**config.mk**
```make
export PLATFORM = asap7
export DESIGN_NAME = enc_cw_buffer_flat
export DESIGN_NICKNAME = d
export VERILOG_FILES = /design/src/rtl/enc_cw_buffer_pkg.sv /design/src/rtl/enc_cw_buffer_if.sv /design/src/rtl/enc_cw_buffer_bank.sv /design/src/rtl/enc_cw_buffer.sv /design/src/flat_wrapper.sv
export SDC_FILE = /design/constraint.sdc
export NUM_CORES = 1
export LEC_CHECK = 0
export BUFFER_PORTS_ARGS = -buffer_cell BUFx3_ASAP7_75t_R
export CAP_MARGIN = 20
export CORE_ASPECT_RATIO = 1.1
export CORE_MARGIN = 1
export CORE_UTILIZATION = 60
export CORNER = BC
export CTS_CLUSTER_SIZE = 40
export DETAILED_ROUTE_END_ITERATION = 6
export GPL_TIMING_DRIVEN = 1
export PLACE_DENSITY = 0.81
export SLEW_MARGIN = 20
export SYNTH_ARGS = -nofsm -noshare
export SYNTH_HDL_FRONTEND = slang
export SYNTH_HIERARCHICAL = 1
export SYNTH_MINIMUM_KEEP_SIZE = 0
export SYNTH_SLANG_ARGS = --single-unit
```
**constraint.sdc**
```tcl
# times in ps, capacitances in fF
create_clock -name clk -period 460 [get_ports clk]
set_input_delay 69 -clock clk [delete_from_list [all_inputs] [get_ports clk]]
set_output_delay 69 -clock clk [all_outputs]
set_load 1 [all_outputs]
```
**src/rtl/enc_cw_buffer_pkg.sv**
```systemverilog
// Shared sizing, symbol/beat types and bank state encoding for the RS encoder codeword buffer.
package enc_pkg;
    localparam int EGF_DIM       = 8;
    localparam int ENC_SYM       = 4;
    localparam int RSC_MES_LEN   = 16;
    localparam int RSC_PAR_LEN   = 8;
    localparam int RSC_MES_BEATS = RSC_MES_LEN / ENC_SYM;
    localparam int RSC_PAR_BEATS = RSC_PAR_LEN / ENC_SYM;
    localparam int RSC_BW        = $clog2(RSC_MES_BEATS + 1);

    typedef logic [EGF_DIM-1:0] sym_t;
    typedef sym_t [ENC_SYM-1:0] beat_t;

    typedef enum logic [2:0] {FREE, FILL, WAIT_PAR, FULL, DRAIN} bank_state_t;
endpackage

```
**src/rtl/enc_cw_buffer_if.sv**
```systemverilog
// Write (generator + parity), read (valid/ready beat stream) and status signals of the codeword buffer.
interface enc_cw_buffer_if
    import enc_pkg::*;
#(
    parameter int SYM_W   = EGF_DIM,
    parameter int LANES   = ENC_SYM,
    parameter int PAR_LEN = RSC_PAR_LEN,
    parameter int BW      = RSC_BW
);
    logic [BW-1:0]            cfg_mes_beats;
    logic                     gen_valid;
    logic                     gen_ready;
    logic [LANES*SYM_W-1:0]   gen_data;
    logic                     pro_valid;
    logic [PAR_LEN*SYM_W-1:0] pro_data;
    logic                     out_valid;
    logic                     out_ready;
    logic [LANES*SYM_W-1:0]   out_data;
    logic                     out_sop;
    logic                     out_eop;
    logic                     par_err;

    modport slave (
        input  cfg_mes_beats, gen_valid, gen_data, pro_valid, pro_data, out_ready,
        output gen_ready, out_valid, out_data, out_sop, out_eop, par_err
    );

    modport master (
        output cfg_mes_beats, gen_valid, gen_data, pro_valid, pro_data, out_ready,
        input  gen_ready, out_valid, out_data, out_sop, out_eop, par_err
    );
endinterface

```
**src/rtl/enc_cw_buffer_bank.sv**
```systemverilog
// One codeword bank: message beats, parity vector, latched length and FREE..DRAIN state.
// Read mux is combinational on the shared beat index; parity lanes are reordered highest symbol first.
module enc_cw_bank
    import enc_pkg::*;
#(
    parameter int SYM_W     = EGF_DIM,
    parameter int LANES     = ENC_SYM,
    parameter int MES_BEATS = RSC_MES_BEATS,
    parameter int PAR_BEATS = RSC_PAR_BEATS,
    parameter int BW        = $clog2(MES_BEATS + 1),
    parameter int IW        = $clog2(MES_BEATS + PAR_BEATS),
    parameter int AW        = (MES_BEATS > 1) ? $clog2(MES_BEATS) : 1
)(
    input  logic                               clk,
    input  logic                               rst,
    input  logic                               i_wr_en,
    input  logic [BW-1:0]                      i_wr_cnt,
    input  logic [LANES*SYM_W-1:0]             i_wr_dat,
    input  logic                               i_par_en,
    input  logic [PAR_BEATS*LANES*SYM_W-1:0]   i_par_dat,
    input  logic                               i_drain_start,
    input  logic                               i_free,
    input  logic [IW-1:0]                      i_rd_idx,
    output bank_state_t                        o_state,
    output bank_state_t                        o_state_nxt,
    output logic                               o_fill_done,
    output logic [IW-1:0]                      o_last_idx,
    output logic [LANES*SYM_W-1:0]             o_rd_dat
);
    localparam int PAR_LEN = PAR_BEATS * LANES;

    logic [LANES*SYM_W-1:0]   r_mem [MES_BEATS];
    logic [PAR_LEN*SYM_W-1:0] r_par;
    logic [BW-1:0]            r_cnt;
    logic [BW-1:0]            r_widx;
    bank_state_t              r_state;
    bank_state_t              w_nxt;
    logic [BW-1:0]            w_cnt;
    logic                     w_wr;
    logic                     w_last;

    // The beat count is taken live on the first beat and from the latch thereafter.
    assign w_cnt       = (r_state == FREE) ? i_wr_cnt : r_cnt;
    assign w_wr        = i_wr_en && (r_state == FREE || r_state == FILL);
    assign w_last      = (r_widx == w_cnt - BW'(1));
    assign o_fill_done = w_wr && w_last;
    assign o_state     = r_state;
    assign o_state_nxt = w_nxt;
    assign o_last_idx  = IW'(r_cnt) + IW'(PAR_BEATS - 1);

    always_comb begin
        w_nxt = r_state;
        unique case (r_state)
            FREE, FILL: if (i_wr_en) w_nxt = !w_last ? FILL : (i_par_en ? FULL : WAIT_PAR);
            WAIT_PAR:   if (i_par_en) w_nxt = FULL;
            FULL:       if (i_drain_start) w_nxt = DRAIN;
            DRAIN:      if (i_free) w_nxt = FREE;
            default:    w_nxt = FREE;
        endcase
    end

    always_ff @(posedge clk or posedge rst) begin
        if (rst) begin
            r_state <= FREE;
            r_cnt   <= '0;
            r_widx  <= '0;
            r_par   <= '0;
        end else begin
            r_state <= w_nxt;
            if (w_wr) begin
                if (r_state == FREE) r_cnt <= i_wr_cnt;
                r_widx <= w_last ? '0 : r_widx + BW'(1);
            end
            if (i_par_en) r_par <= i_par_dat;
        end
    end

    always_ff @(posedge clk) begin
        if (w_wr) r_mem[r_widx[AW-1:0]] <= i_wr_dat;
    end

    always_comb begin
        o_rd_dat = '0;
        if (i_rd_idx < IW'(r_cnt)) begin
            o_rd_dat = r_mem[i_rd_idx[AW-1:0]];
        end else begin
            for (int k = 0; k < PAR_BEATS; k++) begin
                if (i_rd_idx == IW'(r_cnt) + IW'(k)) begin
                    for (int j = 0; j < LANES; j++) begin
                        o_rd_dat[j*SYM_W +: SYM_W] = r_par[(PAR_LEN-1-(k*LANES+j))*SYM_W +: SYM_W];
                    end
                end
            end
        end
    end
endmodule

```
**src/rtl/enc_cw_buffer.sv**
```systemverilog
// Ping-pong RS codeword assembly: two banks, parity routed to the oldest waiting bank, registered output beat.
// out_sop one cycle after parity capture; output holds under out_ready low, reloads on the accepting edge.
module enc_cw_buffer
    import enc_pkg::*;
#(
    parameter int SYM_W   = EGF_DIM,
    parameter int LANES   = ENC_SYM,
    parameter int MES_LEN = RSC_MES_LEN,
    parameter int PAR_LEN = RSC_PAR_LEN
)(
    input  logic            clk,
    input  logic            rst,
    enc_cw_buffer_if.slave  bus
);
    localparam int MES_BEATS = MES_LEN / LANES;
    localparam int PAR_BEATS = PAR_LEN / LANES;
    localparam int BW        = $clog2(MES_BEATS + 1);
    localparam int IW        = $clog2(MES_BEATS + PAR_BEATS);
    localparam int DW        = LANES * SYM_W;

    bank_state_t   w_state     [2];
    bank_state_t   w_state_nxt [2];
    logic [IW-1:0] w_last_idx  [2];
    logic [DW-1:0] w_rd_dat    [2];
    logic [1:0]    w_wr_en, w_par_en, w_fill_done, w_drain_start, w_free;
    logic [BW-1:0] w_cfg;
    logic          w_accept, w_par_hit, w_can_load, w_load, w_wp_nxt, w_ld_last;

    logic          r_wp, r_pp, r_ld, r_out_bank;
    logic          r_gen_rdy, r_par_err;
    logic          r_out_vld, r_out_sop, r_out_eop;
    logic [DW-1:0] r_out_dat;
    logic [IW-1:0] r_beat;

    assign w_cfg = (bus.cfg_mes_beats == '0 || bus.cfg_mes_beats > BW'(MES_BEATS))
                   ? BW'(MES_BEATS) : bus.cfg_mes_beats;
    assign w_accept = bus.gen_valid && r_gen_rdy;
    // Fills and parity both proceed in bank order, so r_pp always names the oldest bank owed parity,
    // including the filling bank when its last beat and the parity pulse coincide.
    assign w_par_hit  = bus.pro_valid && (w_state[r_pp] == WAIT_PAR || w_fill_done[r_pp]);
    assign w_can_load = (w_state[r_ld] == FULL) || (w_state[r_ld] == DRAIN);
    assign w_load     = w_can_load && (!r_out_vld || bus.out_ready);
    assign w_ld_last  = (r_beat == w_last_idx[r_ld]);
    assign w_wp_nxt   = r_wp ^ w_fill_done[r_wp];

    for (genvar b = 0; b < 2; b++) begin : g_bank
        assign w_wr_en[b]       = w_accept && (r_wp == 1'(b));
        assign w_par_en[b]      = w_par_hit && (r_pp == 1'(b));
        assign w_drain_start[b] = w_load && (r_ld == 1'(b)) && (w_state[b] == FULL);
        assign w_free[b]        = r_out_vld && bus.out_ready && r_out_eop && (r_out_bank == 1'(b));

        enc_cw_bank #(
            .SYM_W(SYM_W), .LANES(LANES), .MES_BEATS(MES_BEATS), .PAR_BEATS(PAR_BEATS),
            .BW(BW), .IW(IW)
        ) u_bank (
            .clk          (clk),
            .rst          (rst),
            .i_wr_en      (w_wr_en[b]),
            .i_wr_cnt     (w_cfg),
            .i_wr_dat     (bus.gen_data),
            .i_par_en     (w_par_en[b]),
            .i_par_dat    (bus.pro_data),
            .i_drain_start(w_drain_start[b]),
            .i_free       (w_free[b]),
            .i_rd_idx     (r_beat),
            .o_state      (w_state[b]),
            .o_state_nxt  (w_state_nxt[b]),
            .o_fill_done  (w_fill_done[b]),
            .o_last_idx   (w_last_idx[b]),
            .o_rd_dat     (w_rd_dat[b])
        );
    end

    always_ff @(posedge clk or posedge rst) begin
        if (rst) begin
            r_wp       <= 1'b0;
            r_pp       <= 1'b0;
            r_ld       <= 1'b0;
            r_out_bank <= 1'b0;
            r_gen_rdy  <= 1'b0;
            r_par_err  <= 1'b0;
            r_out_vld  <= 1'b0;
            r_out_sop  <= 1'b0;
            r_out_eop  <= 1'b0;
            r_out_dat  <= '0;
            r_beat     <= '0;
        end else begin
            r_wp      <= w_wp_nxt;
            r_gen_rdy <= (w_state_nxt[w_wp_nxt] == FREE) || (w_state_nxt[w_wp_nxt] == FILL);
            if (w_par_hit) r_pp <= ~r_pp;
            if (bus.pro_valid && !w_par_hit) r_par_err <= 1'b1;
            if (w_load) begin
                r_out_vld  <= 1'b1;
                r_out_dat  <= w_rd_dat[r_ld];
                r_out_sop  <= (r_beat == '0);
                r_out_eop  <= w_ld_last;
                r_out_bank <= r_ld;
                r_beat     <= w_ld_last ? '0 : r_beat + IW'(1);
                if (w_ld_last) r_ld <= ~r_ld;
            end else if (bus.out_ready) begin
                r_out_vld <= 1'b0;
                r_out_sop <= 1'b0;
                r_out_eop <= 1'b0;
            end
        end
    end

    assign bus.gen_ready = r_gen_rdy;
    assign bus.out_valid = r_out_vld;
    assign bus.out_data  = r_out_dat;
    assign bus.out_sop   = r_out_sop;
    assign bus.out_eop   = r_out_eop;
    assign bus.par_err   = r_par_err;
endmodule

```
**src/flat_wrapper.sv**
```systemverilog
// flat-port wrapper written by rule: the top's interface ports become plain ports
module enc_cw_buffer_flat import enc_pkg::*;
#(
    parameter int SYM_W   = EGF_DIM,
    parameter int LANES   = ENC_SYM,
    parameter int MES_LEN = RSC_MES_LEN,
    parameter int PAR_LEN = RSC_PAR_LEN
)
  (clk, rst, bus_cfg_mes_beats, bus_gen_valid, bus_gen_data, bus_pro_valid, bus_pro_data, bus_out_ready, bus_gen_ready, bus_out_valid, bus_out_data, bus_out_sop, bus_out_eop, bus_par_err);
  enc_cw_buffer_if #(.SYM_W(SYM_W), .LANES(LANES), .PAR_LEN(PAR_LEN), .BW(RSC_BW)) bus_i ();
  input  logic clk;
  input  logic rst;
  input wire logic [$bits(bus_i.cfg_mes_beats)-1:0] bus_cfg_mes_beats;
  input wire logic [$bits(bus_i.gen_valid)-1:0] bus_gen_valid;
  input wire logic [$bits(bus_i.gen_data)-1:0] bus_gen_data;
  input wire logic [$bits(bus_i.pro_valid)-1:0] bus_pro_valid;
  input wire logic [$bits(bus_i.pro_data)-1:0] bus_pro_data;
  input wire logic [$bits(bus_i.out_ready)-1:0] bus_out_ready;
  output wire logic [$bits(bus_i.gen_ready)-1:0] bus_gen_ready;
  output wire logic [$bits(bus_i.out_valid)-1:0] bus_out_valid;
  output wire logic [$bits(bus_i.out_data)-1:0] bus_out_data;
  output wire logic [$bits(bus_i.out_sop)-1:0] bus_out_sop;
  output wire logic [$bits(bus_i.out_eop)-1:0] bus_out_eop;
  output wire logic [$bits(bus_i.par_err)-1:0] bus_par_err;
  assign bus_i.cfg_mes_beats = bus_cfg_mes_beats;
  assign bus_i.gen_valid = bus_gen_valid;
  assign bus_i.gen_data = bus_gen_data;
  assign bus_i.pro_valid = bus_pro_valid;
  assign bus_i.pro_data = bus_pro_data;
  assign bus_i.out_ready = bus_out_ready;
  assign bus_gen_ready = bus_i.gen_ready;
  assign bus_out_valid = bus_i.out_valid;
  assign bus_out_data = bus_i.out_data;
  assign bus_out_sop = bus_i.out_sop;
  assign bus_out_eop = bus_i.out_eop;
  assign bus_par_err = bus_i.par_err;
  enc_cw_buffer #(.SYM_W(SYM_W), .LANES(LANES), .MES_LEN(MES_LEN), .PAR_LEN(PAR_LEN)) u_core (.clk(clk), .rst(rst), .bus(bus_i));
endmodule
```
# After elaboration in Yosys (flattened, before gate mapping)
# Memories as Yosys holds them, arrays and structs flattened.
# Index checks and enable logic that the tools add are counted.
[op_classes]
div = 0
reduce_logical = 38
shifts = 0
n_mux = 53
mul = 0
bitwise_logic = 8
n_addsub = 7
eq_ne = 19
magnitude_cmp = 8
[op_table]
columns = ["operator", "n"]
rows = [
  ["$mux W32", 9],
  ["$mux W3", 26],
  ["$pmux W3 S4", 2],
  ["$eq A3 B3 Y1", 7],
  ["$logic_and A1 B1 Y1", 20],
  ["$eq A3 B2 Y1 const B", 6],
  ["$add A3 B1 Y3 const B", 5],
  ["$logic_not A3 Y1", 5],
  ["$mux W1", 14],
  ["$eq A3 B1 Y1 const B", 3],
  ["$eq A3 B3 Y1 const B", 3],
  ["$logic_or A1 B1 Y1", 7],
  ["$ge A2 B2 Y1 const B", 3],
  ["$lt A3 B3 Y1", 2],
  ["$not A1 Y2", 3],
  ["$sub A3 B1 Y3 const B", 2],
  ["$lt A1 B2 Y1 const B", 2],
  ["$mux W2", 2],
  ["$not A1 Y1", 4],
  ["$reduce_or A2 Y1", 2],
  ["$gt A3 B3 Y1 const B", 1],
  ["$logic_not A1 Y1", 2],
  ["$reduce_and A2 Y1", 1],
  ["$reduce_bool A2 Y1", 1],
  ["$xor A1 B1 Y1", 1],
]
[word_totals]
regBits = 190
word_cells = 154
romBits = 0
memories = 2
latchBits = 0
output_inout_bits = 37
input_bits = 104
mem_bits_rw = 256
[memory_table]
columns = ["name", "words", "width", "rd", "rd_clocked_by_memory_dff", "wr", "line", "text"]
rows = [
  ["u_core.g_bank[0].u_bank.r_mem", 4, 32, 1, 0, 1, "enc_cw_buffer_bank.sv:32", "logic [LANES*SYM_W-1:0] r_mem [MES_BEATS];"],
  ["u_core.g_bank[1].u_bank.r_mem", 4, 32, 1, 0, 1, "enc_cw_buffer_bank.sv:32", ""],
]

# Longest topological paths before layout
# Gate-level depths: netlist of the first run.
[depth]
depth_word = 21
ltp_mapped = 18

# Modules after synthesis
# Netlist of the first run, hierarchy kept.
[by_module_without_submodules]
columns = ["module", "cells_per_inst", "area_each_um2", "instances"]
rows = [
  ["enc_cw_bank at u_core.g_bank[0].u_bank", 1037, 143.351, 1],
  ["enc_cw_bank at u_core.g_bank[1].u_bank", 1037, 142.592, 1],
  ["enc_cw_buffer", 311, 38.885, 1],
]

# Worst setup path after synthesis of the first run
# Ideal clock, no wire load.
[synth_timing]
path_type = "input-to-reg"
start = "in bus_cfg_mes_beats[2]"
end = "reg u_core.g_bank[1].u_bank.r_par[10]"
path_buffers = 2
arrival_ps = 373.9
path_slack_ps = 71.4
path_stages = 18
required_ps = 445.3
path_cell_list = "INVx1 AND2x2 NOR2x1 AND4x1 AO21x2 XNOR2x1 AND4x1 NOR2x2 NOR2x1 NOR2x1 AO32x1 INVx1 AND3x1 INVx1 BUFx2 BUFx2 NAND2x1 OA21x2"
[synth_via]
elab_chain_cells = 12
elab_cells_between_ends = 17
classes_between = "add/sub: 2; order compare: 1; eq/ne: 2; mux: 5; reduce/logical: 7"
[synth_lines]
columns = ["item", "line", "text"]
rows = [
  ["from (decl)", "flat_wrapper.sv:13", "input wire logic [$bits(bus_i.cfg_mes_beats)-1:0] bus_cfg_mes_beats;"],
  ["$gt A3 B3 Y1 / $logic_not A3 Y1 (equally long branches)", "enc_cw_buffer.sv:35", "assign w_cfg = (bus.cfg_mes_beats == '0 || bus.cfg_mes_beats > BW'(MES_BEATS))"],
  ["$logic_or A1 B1 Y1 *", "enc_cw_buffer.sv:35", ""],
  ["$mux W3 *", "enc_cw_buffer.sv:36", "? BW'(MES_BEATS) : bus.cfg_mes_beats;"],
  ["net u_core.w_cfg[1]", "enc_cw_buffer.sv:26", "logic [BW-1:0] w_cfg;"],
  ["$mux W3 *", "--", ""],
  ["$sub A3 B1 Y3 *", "enc_cw_buffer_bank.sv:45", "assign w_last = (r_widx == w_cnt - BW'(1));"],
  ["$eq A3 B3 Y1 *", "enc_cw_buffer_bank.sv:45", ""],
  ["$logic_and A1 B1 Y1 *", "enc_cw_buffer_bank.sv:46", "assign o_fill_done = w_wr && w_last;"],
  ["net u_core.w_fill_done[1]", "enc_cw_buffer.sv:25", "logic [1:0] w_wr_en, w_par_en, w_fill_done, w_drain_start, w_free;"],
  ["$mux W1 (implied by the code) * (2 in a row)", "enc_cw_buffer.sv:40", "assign w_par_hit = bus.pro_valid && (w_state[r_pp] == WAIT_PAR || w_fill_done[r_pp]);"],
  ["$logic_or A1 B1 Y1 *", "enc_cw_buffer.sv:40", ""],
  ["$logic_and A1 B1 Y1 *", "enc_cw_buffer.sv:40", ""],
  ["$logic_and A1 B1 Y1 *", "enc_cw_buffer.sv:48", "assign w_par_en[b] = w_par_hit && (r_pp == 1'(b));"],
  ["net u_core.w_par_en[1]", "enc_cw_buffer.sv:25", ""],
  ["to (signal assigned)", "enc_cw_buffer_bank.sv:74", "if (i_par_en) r_par <= i_par_dat;"],
  ["to (decl)", "enc_cw_buffer_bank.sv:33", "logic [PAR_LEN*SYM_W-1:0] r_par;"],
]
# The timed path passes the listed nets; every way through them passes the cells marked *. The select of a mux whose other input is x is not followed.
# A chain may end at the register's enable or synchronous reset.

# Worst setup path after layout of the first run
[layout_timing]
start = "reg u_core.g_bank[1].u_bank.r_state[0]"
end = "reg u_core.g_bank[1].u_bank.r_par[48]"
[layout_via]
elab_chain_cells = 10
elab_cells_between_ends = 17
classes_between = "add/sub: 1; eq/ne: 3; mux: 6; reduce/logical: 7"
[layout_lines]
columns = ["item", "line", "text"]
rows = [
  ["from (decl)", "enc_cw_buffer_bank.sv:36", "bank_state_t r_state;"],
  ["from (signal assigned)", "enc_cw_buffer_bank.sv:69", "r_state <= w_nxt;"],
  ["$logic_not A3 Y1", "enc_cw_buffer_bank.sv:43, enc_cw_buffer_bank.sv:44", ""],
  ["$mux W3", "--", ""],
  ["$sub A3 B1 Y3", "enc_cw_buffer_bank.sv:45", ""],
  ["$eq A3 B3 Y1", "enc_cw_buffer_bank.sv:45", ""],
  ["$logic_and A1 B1 Y1 *", "enc_cw_buffer_bank.sv:46", ""],
  ["net u_core.w_fill_done[1]", "enc_cw_buffer.sv:25", ""],
  ["$mux W1 (implied by the code) * (2 in a row)", "enc_cw_buffer.sv:40", ""],
  ["$logic_or A1 B1 Y1 *", "enc_cw_buffer.sv:40", ""],
  ["$logic_and A1 B1 Y1 *", "enc_cw_buffer.sv:40", ""],
  ["$logic_and A1 B1 Y1 *", "enc_cw_buffer.sv:48", ""],
  ["net u_core.w_par_en[1]", "enc_cw_buffer.sv:25", ""],
]
# Marked as above.

==> summary.md, run 1 <==
| Metric | Value |
|---|---|
| Status | completed |
| Post_cts resized | 0 |
| Post-synthesis sequential area ratio | between 40% and 50% |
| Final Hold Fails | 0 |
| Clock Latency Late Sink | 73 ps |
| Total number of vias | ~22000 |
| Dpl hpwl | 4.56 mm |
| Clock transition at path regs | 21 ps |
| Non-filler cells, final | about 2800 |
| Fin. max-slew vios | 0 |
| Pleak | 196 nW |
| Synth warnings | 35 |
| Worst reg2reg setup slack | 59 ps |
| GRT Overall Usage | between 10% and 20% |
| Setup crit end | u_core/g_bank[1].u_bank/r_par[48]$_DFFE_PP0P_ |
| Area Growth Syn to Fin | 6.06% |
| Critical Path End Type | register |
| Adder-cell share of the synthesized area | 0.0808% |
| H-tree Lvls | 1 |
| Setup repair bufs after CTS | 0 |
| First-pass GRT wire length | just over 10 mm |
| Area taken by multi-input logic gates | 148 um^2 |
| Via count of the first global-routing pass | 19000 |
| Synth area leaders | DFFHQNx1 (23%), DFFASRHQNx1 (22%), NAND2x1 (8.1%) |
| Clock Tree Root | BUFx8 |
| GRT Residual Overflow | 0 |
| Port buffer count | 140 |
| Tcrit/Tclk final | 87.2% |
| Top cell type's share of synthesized area | a little under a quarter |
| Synth cell types | 42 |
| Area occupied by registers | around 150 um^2 |
| Top-count cell post-synth | NAND2x1 |
| Max-cap violations | 0 |
| Via/cell ratio | ~8 |
| Pwr Density | 22300 nW/um^2 |
| Crit. Startpoint | u_core/g_bank[1].u_bank/o_state[0]$_DFF_PP0_ |
| Die Area | 639 um^2 |
| Endpoints failing setup | 0 |
| Die H | between 20 and 30 um |
| Fin Clk Skew | about 8.2 ps |
| Sink Count | ~450 |
| Worst path required time | 514 ps |
| Yosys reg bits | around 450 |
| # fillers | 2714 |
| Final #Nets | between 2000 and 3000 |
| F_max | roughly 2.5 GHz |
| N_diodes | 0 |
| Critical path arrival | 456 ps |
| Post-Place Cells | between 2000 and 3000 |
| Final Critical Period | 401 ps |
| Crit Reg-Reg Startpoint | u_core/g_bank[1].u_bank/o_state[0]$_DFF_PP0_ |
| IO Pins | roughly 140 |
| Pin count of the biggest net entering global routing | ~120 |
| Post-Synthesis Cell Area | 325 um^2 |
| HP Start | bus_pro_data[52] |
| Final ANT Viol Nets | 0 |
| Final Util | between 60% and 70% |
| CP Class | reg -> reg |
| XOR/XNOR Fraction of Synth Area | 0.907% |
| Hold buffers post-CTS | 0 |
| Post-synthesis cell type with the largest combined area | DFFHQNx1 |
| Crit Path Max Fanout | 24 |
| Worst vdd ir | 6640 uV |
| Drt first pass iters | 6 |
| Async SR Flop Fraction | 42.6% |
| Slew headroom | between 20% and 30% |
| DR iter-0 viols | 613 |
| Clk buf depth | 3 |
| Fraction of layout cells with a size suffix above 1 | 24.8% |
| RSZ-0062 raised after global routing | false |
| FF-to-FF End | u_core/g_bank[1].u_bank/r_par[48]$_DFFE_PP0P_ |
| Synth Flop Type | DFFHQNx1 |
| Commonest cells in the netlist | NAND2x1 (300), AO21x1 (279), NOR2x1 (274) |
| Worst hold path class | in -> reg |
| Startpoint types | register |
| Largest family of logic cells by synthesized area | compound AO/OA/AOI/OAI gates |
| Initial core utilization | 60.4% |
| RD Place Congestion | 0.569 |
| Routed length per placed instance | 2.44 um |
| TritonCTS buffer count | 22 |
| Simple logic cell fraction of the synthesized area | 19.7% |
| Row count | 90 |
| Avg Cell Area, Syn | 0.136 um^2 |
| CTS tree | built |
| Reg2Reg Depth | 14 |
| Post-Route WL | 6.79 mm |
| Setup TNS | 0 ps |
| DRC Markers | 0 |
| Synth Instances | 2385 |
| Die Width | roughly 24 um |
| Core Footprint | 538 um^2 |
| Worst slew pin tran | about 240 ps |
| Compound-Gate Fraction of Synth Area | 24.9% |
-- kinds of logic (layout without fill, tap and decap cells) --
group           after synthesis  in the layout
compound gates              769            769
xor+xnor                     18             18
fa+ha+maj                     2              2
buf+inv                     433            461
flops                       446            446
other cells                   3            190
simple gates                714            714
-- registers in the layout, summed over array words and instances, names as in the netlist, 3 cells and up --
name	cells
u_core/g_bank.u_bank/r_cnt	6
u_core/g_bank.u_bank/r_mem	256
u_core/r_beat	3
u_core/g_bank.u_bank/r_par	128
u_core/g_bank.u_bank/r_widx	6
u_core/g_bank.u_bank/o_state	6
u_core/bus.out_data	32
-- through the flow --
stage,area [um^2],hold WS (ps),power [W],setup WS [ps]
after floorplan,333,38.0,0.00630,71.4
after global placement,336,39.2,0.00661,37.5
after detailed placement,336,39.4,0.00666,34.8
after CTS,345,6.79,0.00764,70.2
after global routing,345,5.10,0.00789,53.9
final,345,7.46,0.00768,58.8
-- layout make-up --
class | count | share of cell area [%]
Timing Repair Buffer | 175 | 4.75
Clock inverter | 3 | 0.0889
Multi-Input combinational cell | 1503 | 43.0
Clock buffer | 36 | 2.48
Sequential cell | 446 | 42.6
Tie cell | 190 | 2.41
Inverter | 247 | 3.17
Tap cell | 180 | 1.52
-- how the worst min path moves through the flow --
stage / end / slack (ps) / cells past startpoint
2_1_floorplan: u_core/bus.out_data[20]$_DFFE_PP0P_ / 38 / 1
3_3_place_gp: u_core/bus.out_data[26]$_DFFE_PP0P_ / 39 / 1
3_5_place_dp: u_core/bus.out_data[24]$_DFFE_PP0P_ / 39 / 1
4_1_cts: u_core/g_bank[1].u_bank/r_par[27]$_DFFE_PP0P_ / 7 / 2
5_1_grt: u_core/g_bank[1].u_bank/r_par[27]$_DFFE_PP0P_ / 5 / 2
6_report: u_core/g_bank[1].u_bank/r_par[52]$_DFFE_PP0P_ / 7 / 2
-- power breakdown --
part	switching [W]	leakage [nW]	internal (W)
combinational	0.00181	129	0.00197
sequential	0.000500	58.7	0.00238
clock	0.000499	8.51	0.000514
-- routing by layer --
layer  vias to the layer above  wire [um]  global-route usage [%]
M1                        8096          -                       -
M2                       12000       2480                    31.7
M3                        1485       3200                    24.8
M4                         117        972                    3.23
M5                           2        135                    1.98
M6                           0          3                       0
M7                           -          0                       0
-- placed cells by master (no fill, tap or decap), types with 9 or more instances in the layout --
master / count
NAND2x1: 300
OA211x2: 164
AND2x2: 14
XNOR2x2: 12
DFFASRHQNx1: 190
AOI21x1: 40
OR4x1: 9
BUFx16f: 20
OAI22x1: 64
BUFx6f: 18
AO21x1: 279
AND3x2: 9
TIEHIx1: 190
OA21x2: 204
INVx1: 241
OR3x1: 72
AND4x1: 14
DFFHQNx1: 256
BUFx3: 157
NOR2x1: 274
-- critical path, cell delays in order (launching register included) --
cell and delay, ps:
DFFASRHQNx1 66, NAND3x2 31, AO21x2 22, XNOR2x1 18, AND4x1 28, NOR2x2 16, NOR2x1 15, NOR2x1 8
AO32x1 26, INVx1 13, AND3x1 29, INVx3 25, BUFx3 36, NAND2x1 15, OA21x2 17
Note: power is estimated with default switching activity, not from simulation.
==> inputs of run 2 (changes only) <==
--- a/config.mk
+++ b/config.mk
@@ -15,6 +15,7 @@
 export DETAILED_ROUTE_END_ITERATION = 6
 export GPL_TIMING_DRIVEN = 1
 export PLACE_DENSITY = 0.81
+export RECOVER_POWER = 25
 export SLEW_MARGIN = 20
 export SYNTH_ARGS = -nofsm -noshare
 export SYNTH_HDL_FRONTEND = slang
==> run 2 against run 1 <==
  * The run now ends with capacitance limit, slew limit unresolved
  * Combinational power is essentially flat
  * Non-clock buffer count is the same
  * Sequential share of layout area is essentially flat
  * Via count is essentially flat
  * Critical path depth is the same
  * Critical endpoint unchanged
  * Largest cell class unchanged
  * Highest routed layer unchanged
==> summary.md, run 2 (synthesis gave the netlist of run 1 again) <==
| Metric | Value |
|---|---|
| Clock Latency Late Sink | approximately 73 ps |
| Die Area | 639 um^2 |
| Total number of vias | 21700 |
| Tcrit/Tclk final | 87.2% |
| Post_cts resized | 0 |
| Via count of the first global-routing pass | around 19000 |
| TritonCTS buffer count | 22 |
| Hold buffers post-CTS | 0 |
| Worst vdd ir | about 6600 uV |
| Routed length per placed instance | 2.44 um |
| GRT Overall Usage | around an eighth |
| RSZ-0062 raised after global routing | false |
| Pin count of the biggest net entering global routing | 117 |
| Fin. max-slew vios | 52 |
| Pwr Density | around 22000 nW/um^2 |
| Commonest non-fill, non-tap cell in the layout | NAND2x1 |
| Dpl hpwl | 4.56 mm |
| CP most frequent cell | NOR2x1 |
| Post-Route WL | 6.79 mm |
| Crit path cell chain | NAND3x2 > AO21x2 > XNOR2x1 > AND4x1 > NOR2x2 > NOR2x1 > NOR2x1 > AO32x1 > INVx1 > AND3x1 > INVx3 > BUFx3 > NAND2x1 > OA21x2 |
| Setup TNS | 0 ps |
| # fillers | 2719 |
| Final Util | roughly 64% |
| Clock transition at path regs | 21 ps |
| IO Pins | 141 |
| Worst slew pin tran | 350 ps |
| Core Footprint | 538 um^2 |
| CP Class | reg -> reg |
| HP Start | bus_pro_data[52] |
| Reg2Reg Depth | 14 |
| Final ANT Viol Nets | 0 |
| GRT Residual Overflow | 0 |
| Final #Nets | 2689 |
| Post-Place Cells | 2741 |
| Setup repair bufs after CTS | 0 |
| Number of flip-flops under the largest register name | 256 |
| Critical path arrival | 456 ps |
| Final Hold Fails | 0 |
| Clock Tree Root | BUFx8 |
| Crit Reg-Reg Startpoint | u_core/g_bank[1].u_bank/o_state[0]$_DFF_PP0_ |
| CTS tree | built |
| Fin Clk Skew | around 8.2 ps |
| FF-to-FF End | u_core/g_bank[1].u_bank/r_par[48]$_DFFE_PP0P_ |
| Worst path required time | 514 ps |
| CP max stage cell | DFFASRHQNx1 |
| Pleak | between 150 and 200 nW |
| Drt first pass iters | 6 |
| Most frequent cells in the layout | NAND2x1 (300), AO21x1 (279), NOR2x1 (274) |
| Worst reg2reg setup slack | 59 ps |
| DR iter-0 viols | 612 |
| Failing checks | capacitance limit, slew limit |
| Worst hold path class | in -> reg |
| Worst Hold End | u_core/g_bank[1].u_bank/r_par[52]$_DFFE_PP0P_ |
| N_diodes | 0 |
| Endpoints failing setup | 0 |
| Via/cell ratio | a little under 8 |
| Slew headroom | -9.51% |
| Initial core utilization | approximately three fifths |
| DRC Markers | 0 |
| Row count | 90 |
| Slowest cell delay on critical path | 66 ps |
| H-tree Lvls | 1 |
| Crit Path Max Fanout | 24 |
| Critical Path End Type | register |
| Non-filler cells, final | 2780 |
| Die H | around 26 um |
| Fraction of layout cells with a size suffix above 1 | 24.8% |
| Hold Crit Depth | 2 |
| Final Critical Period | ~400 ps |
| Startpoint types | register |
| Clk buf depth | 3 |
| Status | complete, but fails checks |
| Area Growth Syn to Fin | 6.03% |
| Max-cap violations | 1 |
| Sink Count | 446 |
| F_max | 2.49 GHz |
| Die Width | 24.2 um |
| Port buffer count | 140 |
| First-pass GRT wire length | just over 10 mm |
| RD Place Congestion | 0.569 |
## run 2: changes by cell type in the layout (fill, tap and decap cells not counted)
cell and change:
BUFx3 -4, INVx1 +2, INVx2 -2, BUFx2 +4
## run 2: area by class of cell
cell class | instances | area, um^2 | share of cell area [%]
clock buffer | 36 | 8.54 | 2.48
clock inverter | 3 | 0.306 | 0.0889
multi-input combinational | 1503 | 148 | 43.0
timing repair buffer | 175 | 16.3 | 4.73
inverter | 247 | 10.9 | 3.17
tap | 180 | 5.25 | 1.52
sequential | 446 | 147 | 42.6
tie | 190 | 8.31 | 2.41
## run 2: per-stage QoR
step | power [W] | area (um^2) | hold WS [ps] | worst slack, ps
floorplan | 0.00630 | 333 | 38.0 | 71.4
global placement | 0.00661 | 336 | 39.2 | 37.5
detailed placement | 0.00666 | 336 | 39.4 | 34.8
CTS | 0.00764 | 345 | 6.79 | 70.2
global route | 0.00789 | 344 | 5.10 | 53.9
finish | 0.00768 | 344 | 7.46 | 58.7
## run 2: how the worst max path moves through the flow
stage,startpoint,endpoint,cells past startpoint
after floorplan,bus_cfg_mes_beats[2],u_core/g_bank[1].u_bank/r_par[10]$_DFFE_PP0P_,18
after global placement,bus_cfg_mes_beats[2],u_core/g_bank[1].u_bank/r_par[29]$_DFFE_PP0P_,18
after detailed placement,bus_cfg_mes_beats[2],u_core/g_bank[1].u_bank/r_par[29]$_DFFE_PP0P_,18
after CTS,u_core/g_bank[1].u_bank/o_state[2]$_DFF_PP0_,u_core/g_bank[1].u_bank/r_par[60]$_DFFE_PP0P_,14
after global routing,u_core/g_bank[0].u_bank/o_state[2]$_DFF_PP0_,u_core/g_bank[1].u_bank/r_par[29]$_DFFE_PP0P_,14
final,u_core/g_bank[1].u_bank/o_state[0]$_DFF_PP0_,u_core/g_bank[1].u_bank/r_par[48]$_DFFE_PP0P_,14
## run 2: power by group
group | switching [W] | internal, W
sequential | 0.000500 | 0.00239
clock | 0.000500 | 0.000514
combinational | 0.00181 | 0.00197
total | 0.00281 | 0.00487
## run 2: worst max-delay path: cells and delay by family, from the launching register on
family                    cells  cell delay, ps
AOI/OAI and AO/OA             3              65
buffers and inverters         3              74
DFF                           1              66
and+or+nand+nor               7             143
xor gates and xnor gates      1              18
## run 2: metal layers
layer,wire [um],track usage (%),share of wire [%]
M7,0,0,0
M6,3,0,0.044
M5,135,1.98,2.0
M4,975,3.23,14
M3,3200,24.8,47
M2,2480,31.7,36
==> inputs of run 3 (changes only) <==
--- a/config.mk
+++ b/config.mk
@@ -5,6 +5,7 @@
 export SDC_FILE = /design/constraint.sdc
 export NUM_CORES = 1
 export LEC_CHECK = 0
+export ABC_AREA = 1
 export BUFFER_PORTS_ARGS = -buffer_cell BUFx3_ASAP7_75t_R
 export CAP_MARGIN = 20
 export CORE_ASPECT_RATIO = 1.1
@@ -14,7 +15,7 @@
 export CTS_CLUSTER_SIZE = 40
 export DETAILED_ROUTE_END_ITERATION = 6
 export GPL_TIMING_DRIVEN = 1
-export PLACE_DENSITY = 0.81
+export PLACE_DENSITY = 0.8
 export RECOVER_POWER = 25
 export SLEW_MARGIN = 20
 export SYNTH_ARGS = -nofsm -noshare
==> run 3 against run 2 <==
  * Critical path type unchanged
  * Sequential share of layout area shrank 2.5 points
  * Core utilization grew 1.1 points
  * Via count grew 5.4%
  * Largest cell class unchanged
  * The run ends with capacitance limit unresolved
  * Routed wire length grew 6.1%
  * Non-clock buffer count grew 22
  * Largest power group unchanged
  * Worst setup slack lost 28 ps
  * Global-route usage grew 0.24 points
==> summary.md, run 3 <==
| Metric | Value |
|---|---|
| Status | complete, but fails checks |
| Failing checks | capacitance limit |
| Max-cap violations | 1 |
| Final Hold Fails | 0 |
| Slew headroom | 2.24% |
| CP Buf/Inv Count | 2 |
| Startpoint types | register |
| Worst Hold End | u_core/g_bank[0].u_bank/r_par[58]$_DFFE_PP0P_ |
| DRC Markers | 0 |
| First-pass GRT wire length | 11.1 mm |
| Async SR Flop Fraction | 42.6% |
| Reg2Reg Depth | 16 |
| Die H | about 27 um |
| Slowest cell delay on critical path | a little over 60 ps |
| Fin Clk Skew | 9.27 ps |
| Initial core utilization | 60.4% |
| Fraction of layout cells with a size suffix above 1 | 16.8% |
| Synth Instances | 2532 |
| CP Class | reg -> reg |
| Post-Synthesis Cell Area | ~340 um^2 |
| Synth area leaders | DFFHQNx1 (22%), DFFASRHQNx1 (21%), AO21x1 (9.5%) |
| Dpl ws | about 50 ps |
| Synth Flop Type | DFFHQNx1 |
| GRT Overall Usage | roughly 13% |
| Crit. Startpoint | u_core/g_bank[1].u_bank/o_state[2]$_DFF_PP0_ |
| N_diodes | 0 |
| Worst setup margin | between 30 and 40 ps |
| Clock Latency Late Sink | 75 ps |
| TritonCTS buffer count | 23 |
| FF-to-FF End | u_core/g_bank[1].u_bank/r_par[60]$_DFFE_PP0P_ |
| Drt first pass iters | 4 |
| # fillers | approximately 2800 |
| IO Pins | 141 |
| Final #Nets | 2861 |
| CTS tree | built |
| Post-Route WL | 7.20 mm |
| Crit Reg-Reg Startpoint | u_core/g_bank[1].u_bank/o_state[2]$_DFF_PP0_ |
| Core Footprint | 562 um^2 |
| Top-count cell post-synth | AO21x1 |
| CP max stage cell | DFFASRHQNx1 |
| Crit path max-delay family | simple AND/OR/NAND/NOR gates |
| Worst path required time | approximately 520 ps |
| Sink Count | approximately 450 |
| Critical path arrival | around 490 ps |
| Dpl hpwl | 5.07 mm |
| Die Width | roughly 25 um |
| Most frequent cells in the layout | AO21x1 (368), NOR2x1 (303), INVx1 (286) |
| Worst reg2reg setup slack | 30 ps |
| DR iter-0 viols | between 500 and 600 |
| Worst vdd ir | 8170 uV |
| Row count | 92 |
| Yosys reg bits | 446 |
| Fin. max-slew vios | 0 |
| Critical Path End Type | register |
| Crit Path Max Fanout | 34 |
| Pin count of the biggest net entering global routing | 69 |
| Via count of the first global-routing pass | 20500 |
| Port buffer count | 140 |
| Setup TNS | 0 ps |
| Routed length per placed instance | approximately 2.4 um |
| Synth cell types | 35 |
| H-tree Lvls | 1 |
| Worst slew pin tran | 313 ps |
| Post-synthesis cell type with the largest combined area | DFFHQNx1 |
| GRT Residual Overflow | 0 |
| CP most frequent cell | NOR2x1 |
| Synth warnings | 35 |
| Tcrit/Tclk final | 93.4% |
| Commonest cells in the netlist | AO21x1 (370), NOR2x1 (303), INVx1 (289) |
| Final Critical Period | 430 ps |
| Clk buf depth | 3 |
| Worst hold path class | in -> reg |
| HP Start | bus_pro_data[58] |
| Die Area | 665 um^2 |
| Commonest non-fill, non-tap cell in the layout | AO21x1 |
| Clock Tree Root | BUFx8 |
| Post-synthesis sequential area ratio | a little over two fifths |
| Top cell type's share of synthesized area | 22.0% |
| RD Place Congestion | 0.582 |
| Area Growth Syn to Fin | 7.82% |
| Clock transition at path regs | 19 ps |
| Crit path cell chain | NAND2x2 > OAI21x1 > INVx1 > NOR2x1 > NOR2x1 > OAI21x1 > NAND2x2 > NOR2x2 > AND2x2 > OR2x2 > OAI22x1 > NOR2x1 > AND2x4 > BUFx6f > NOR2x1 > AO21x1 |
| RSZ-0062 raised after global routing | false |
| Endpoints failing setup | 0 |
| Via/cell ratio | between 7 and 8 |
| Total number of vias | 22800 |
| Avg Cell Area, Syn | roughly 0.13 um^2 |
| Final ANT Viol Nets | 0 |
| Hold Crit Depth | 2 |
| Number of flip-flops under the largest register name | 256 |
| Pleak | 195 nW |
| Pwr Density | ~25000 nW/um^2 |
| F_max | 2.33 GHz |
-- run 3: changes by cell type after synthesis, moves of 64 or more --
cell      before  now
OA21x2       204  130
OA211x2      164    0
OAI21x1        4   78
AO21x1       279  370
AOI21x1       40  146
OR3x1         72    0
AOI221x1       0   64
AOI22x1        0   66
-- run 3: what timing repair did --
action	CTS	global route
setup buffers	0	0
resized for setup	0	0
hold endpoints to repair	6	2
setup endpoints to repair	0	0
hold buffers	4	1
-- run 3: worst max-delay path by stage --
stage / to / depth (start not counted)
6_report: u_core/g_bank[1].u_bank/r_par[60]$_DFFE_PP0P_ / 16
3_5_place_dp: u_core/g_bank[1].u_bank/r_par[27]$_DFFE_PP0P_ / 17
2_1_floorplan: u_core/g_bank[0].u_bank/r_par[10]$_DFFE_PP0P_ / 17
3_3_place_gp: u_core/g_bank[1].u_bank/r_par[16]$_DFFE_PP0P_ / 17
5_1_grt: u_core/g_bank[1].u_bank/r_par[61]$_DFFE_PP0P_ / 16
4_1_cts: u_core/g_bank[1].u_bank/r_par[18]$_DFFE_PP0P_ / 16
-- run 3: area by class of cell --
cell class              count  area (um^2)  share of cell area, %
repair buffers            197         18.4                   5.03
flip-flops and latches    446          147                   40.1
well taps                 184         5.37                   1.47
clock inverters            11         1.31                  0.359
clock buffers              31         8.57                   2.34
multi-input cells        1606          164                   44.9
tie cells                 190         8.31                   2.27
inverters                 293         12.9                   3.53
-- run 3: kinds of logic after synthesis --
logic type,Yosys count,share of synthesized area (%)
flip-flops,446,43.2
AND/OR/NAND/NOR,726,19.4
buffers and inverters,477,8.39
other,3,0.0387
XOR/XNOR,17,0.812
AO/OA/AOI/OAI,861,28.1
adder cells (fa/ha/maj),2,0.0773
-- run 3: per-layer routing --
| layer | wire [um] | GRT usage, % |
|---|---|---|
| M2 | 2690 | 33.0 |
| M3 | 3400 | 25.2 |
| M4 | 994 | 2.87 |
| M5 | 123 | 1.71 |
| M6 | 0 | 0 |
| M7 | 0 | 0 |
-- run 3: through the flow --
stage               total power, W  std cells  util, %  hold slack, ps  instance area [um^2]
floorplan                  0.00750       2719        -            36.9                   348
detailed placement         0.00804       2911     63.3            38.5                   356
finish                     0.00913       2958     65.1            3.49                   366
CTS                        0.00910       2957     65.1           0.160                   366
global placement           0.00796       2910     63.3            38.0                   356
global route               0.00941       2958     65.1           0.317                   366
-- run 3: power by group --
part           internal (W)  leakage (nW)  switching (W)
Sequential          0.00266          59.4       0.000605
Clock              0.000546          9.40       0.000535
Combinational       0.00214           126        0.00264
Total               0.00534           195        0.00378
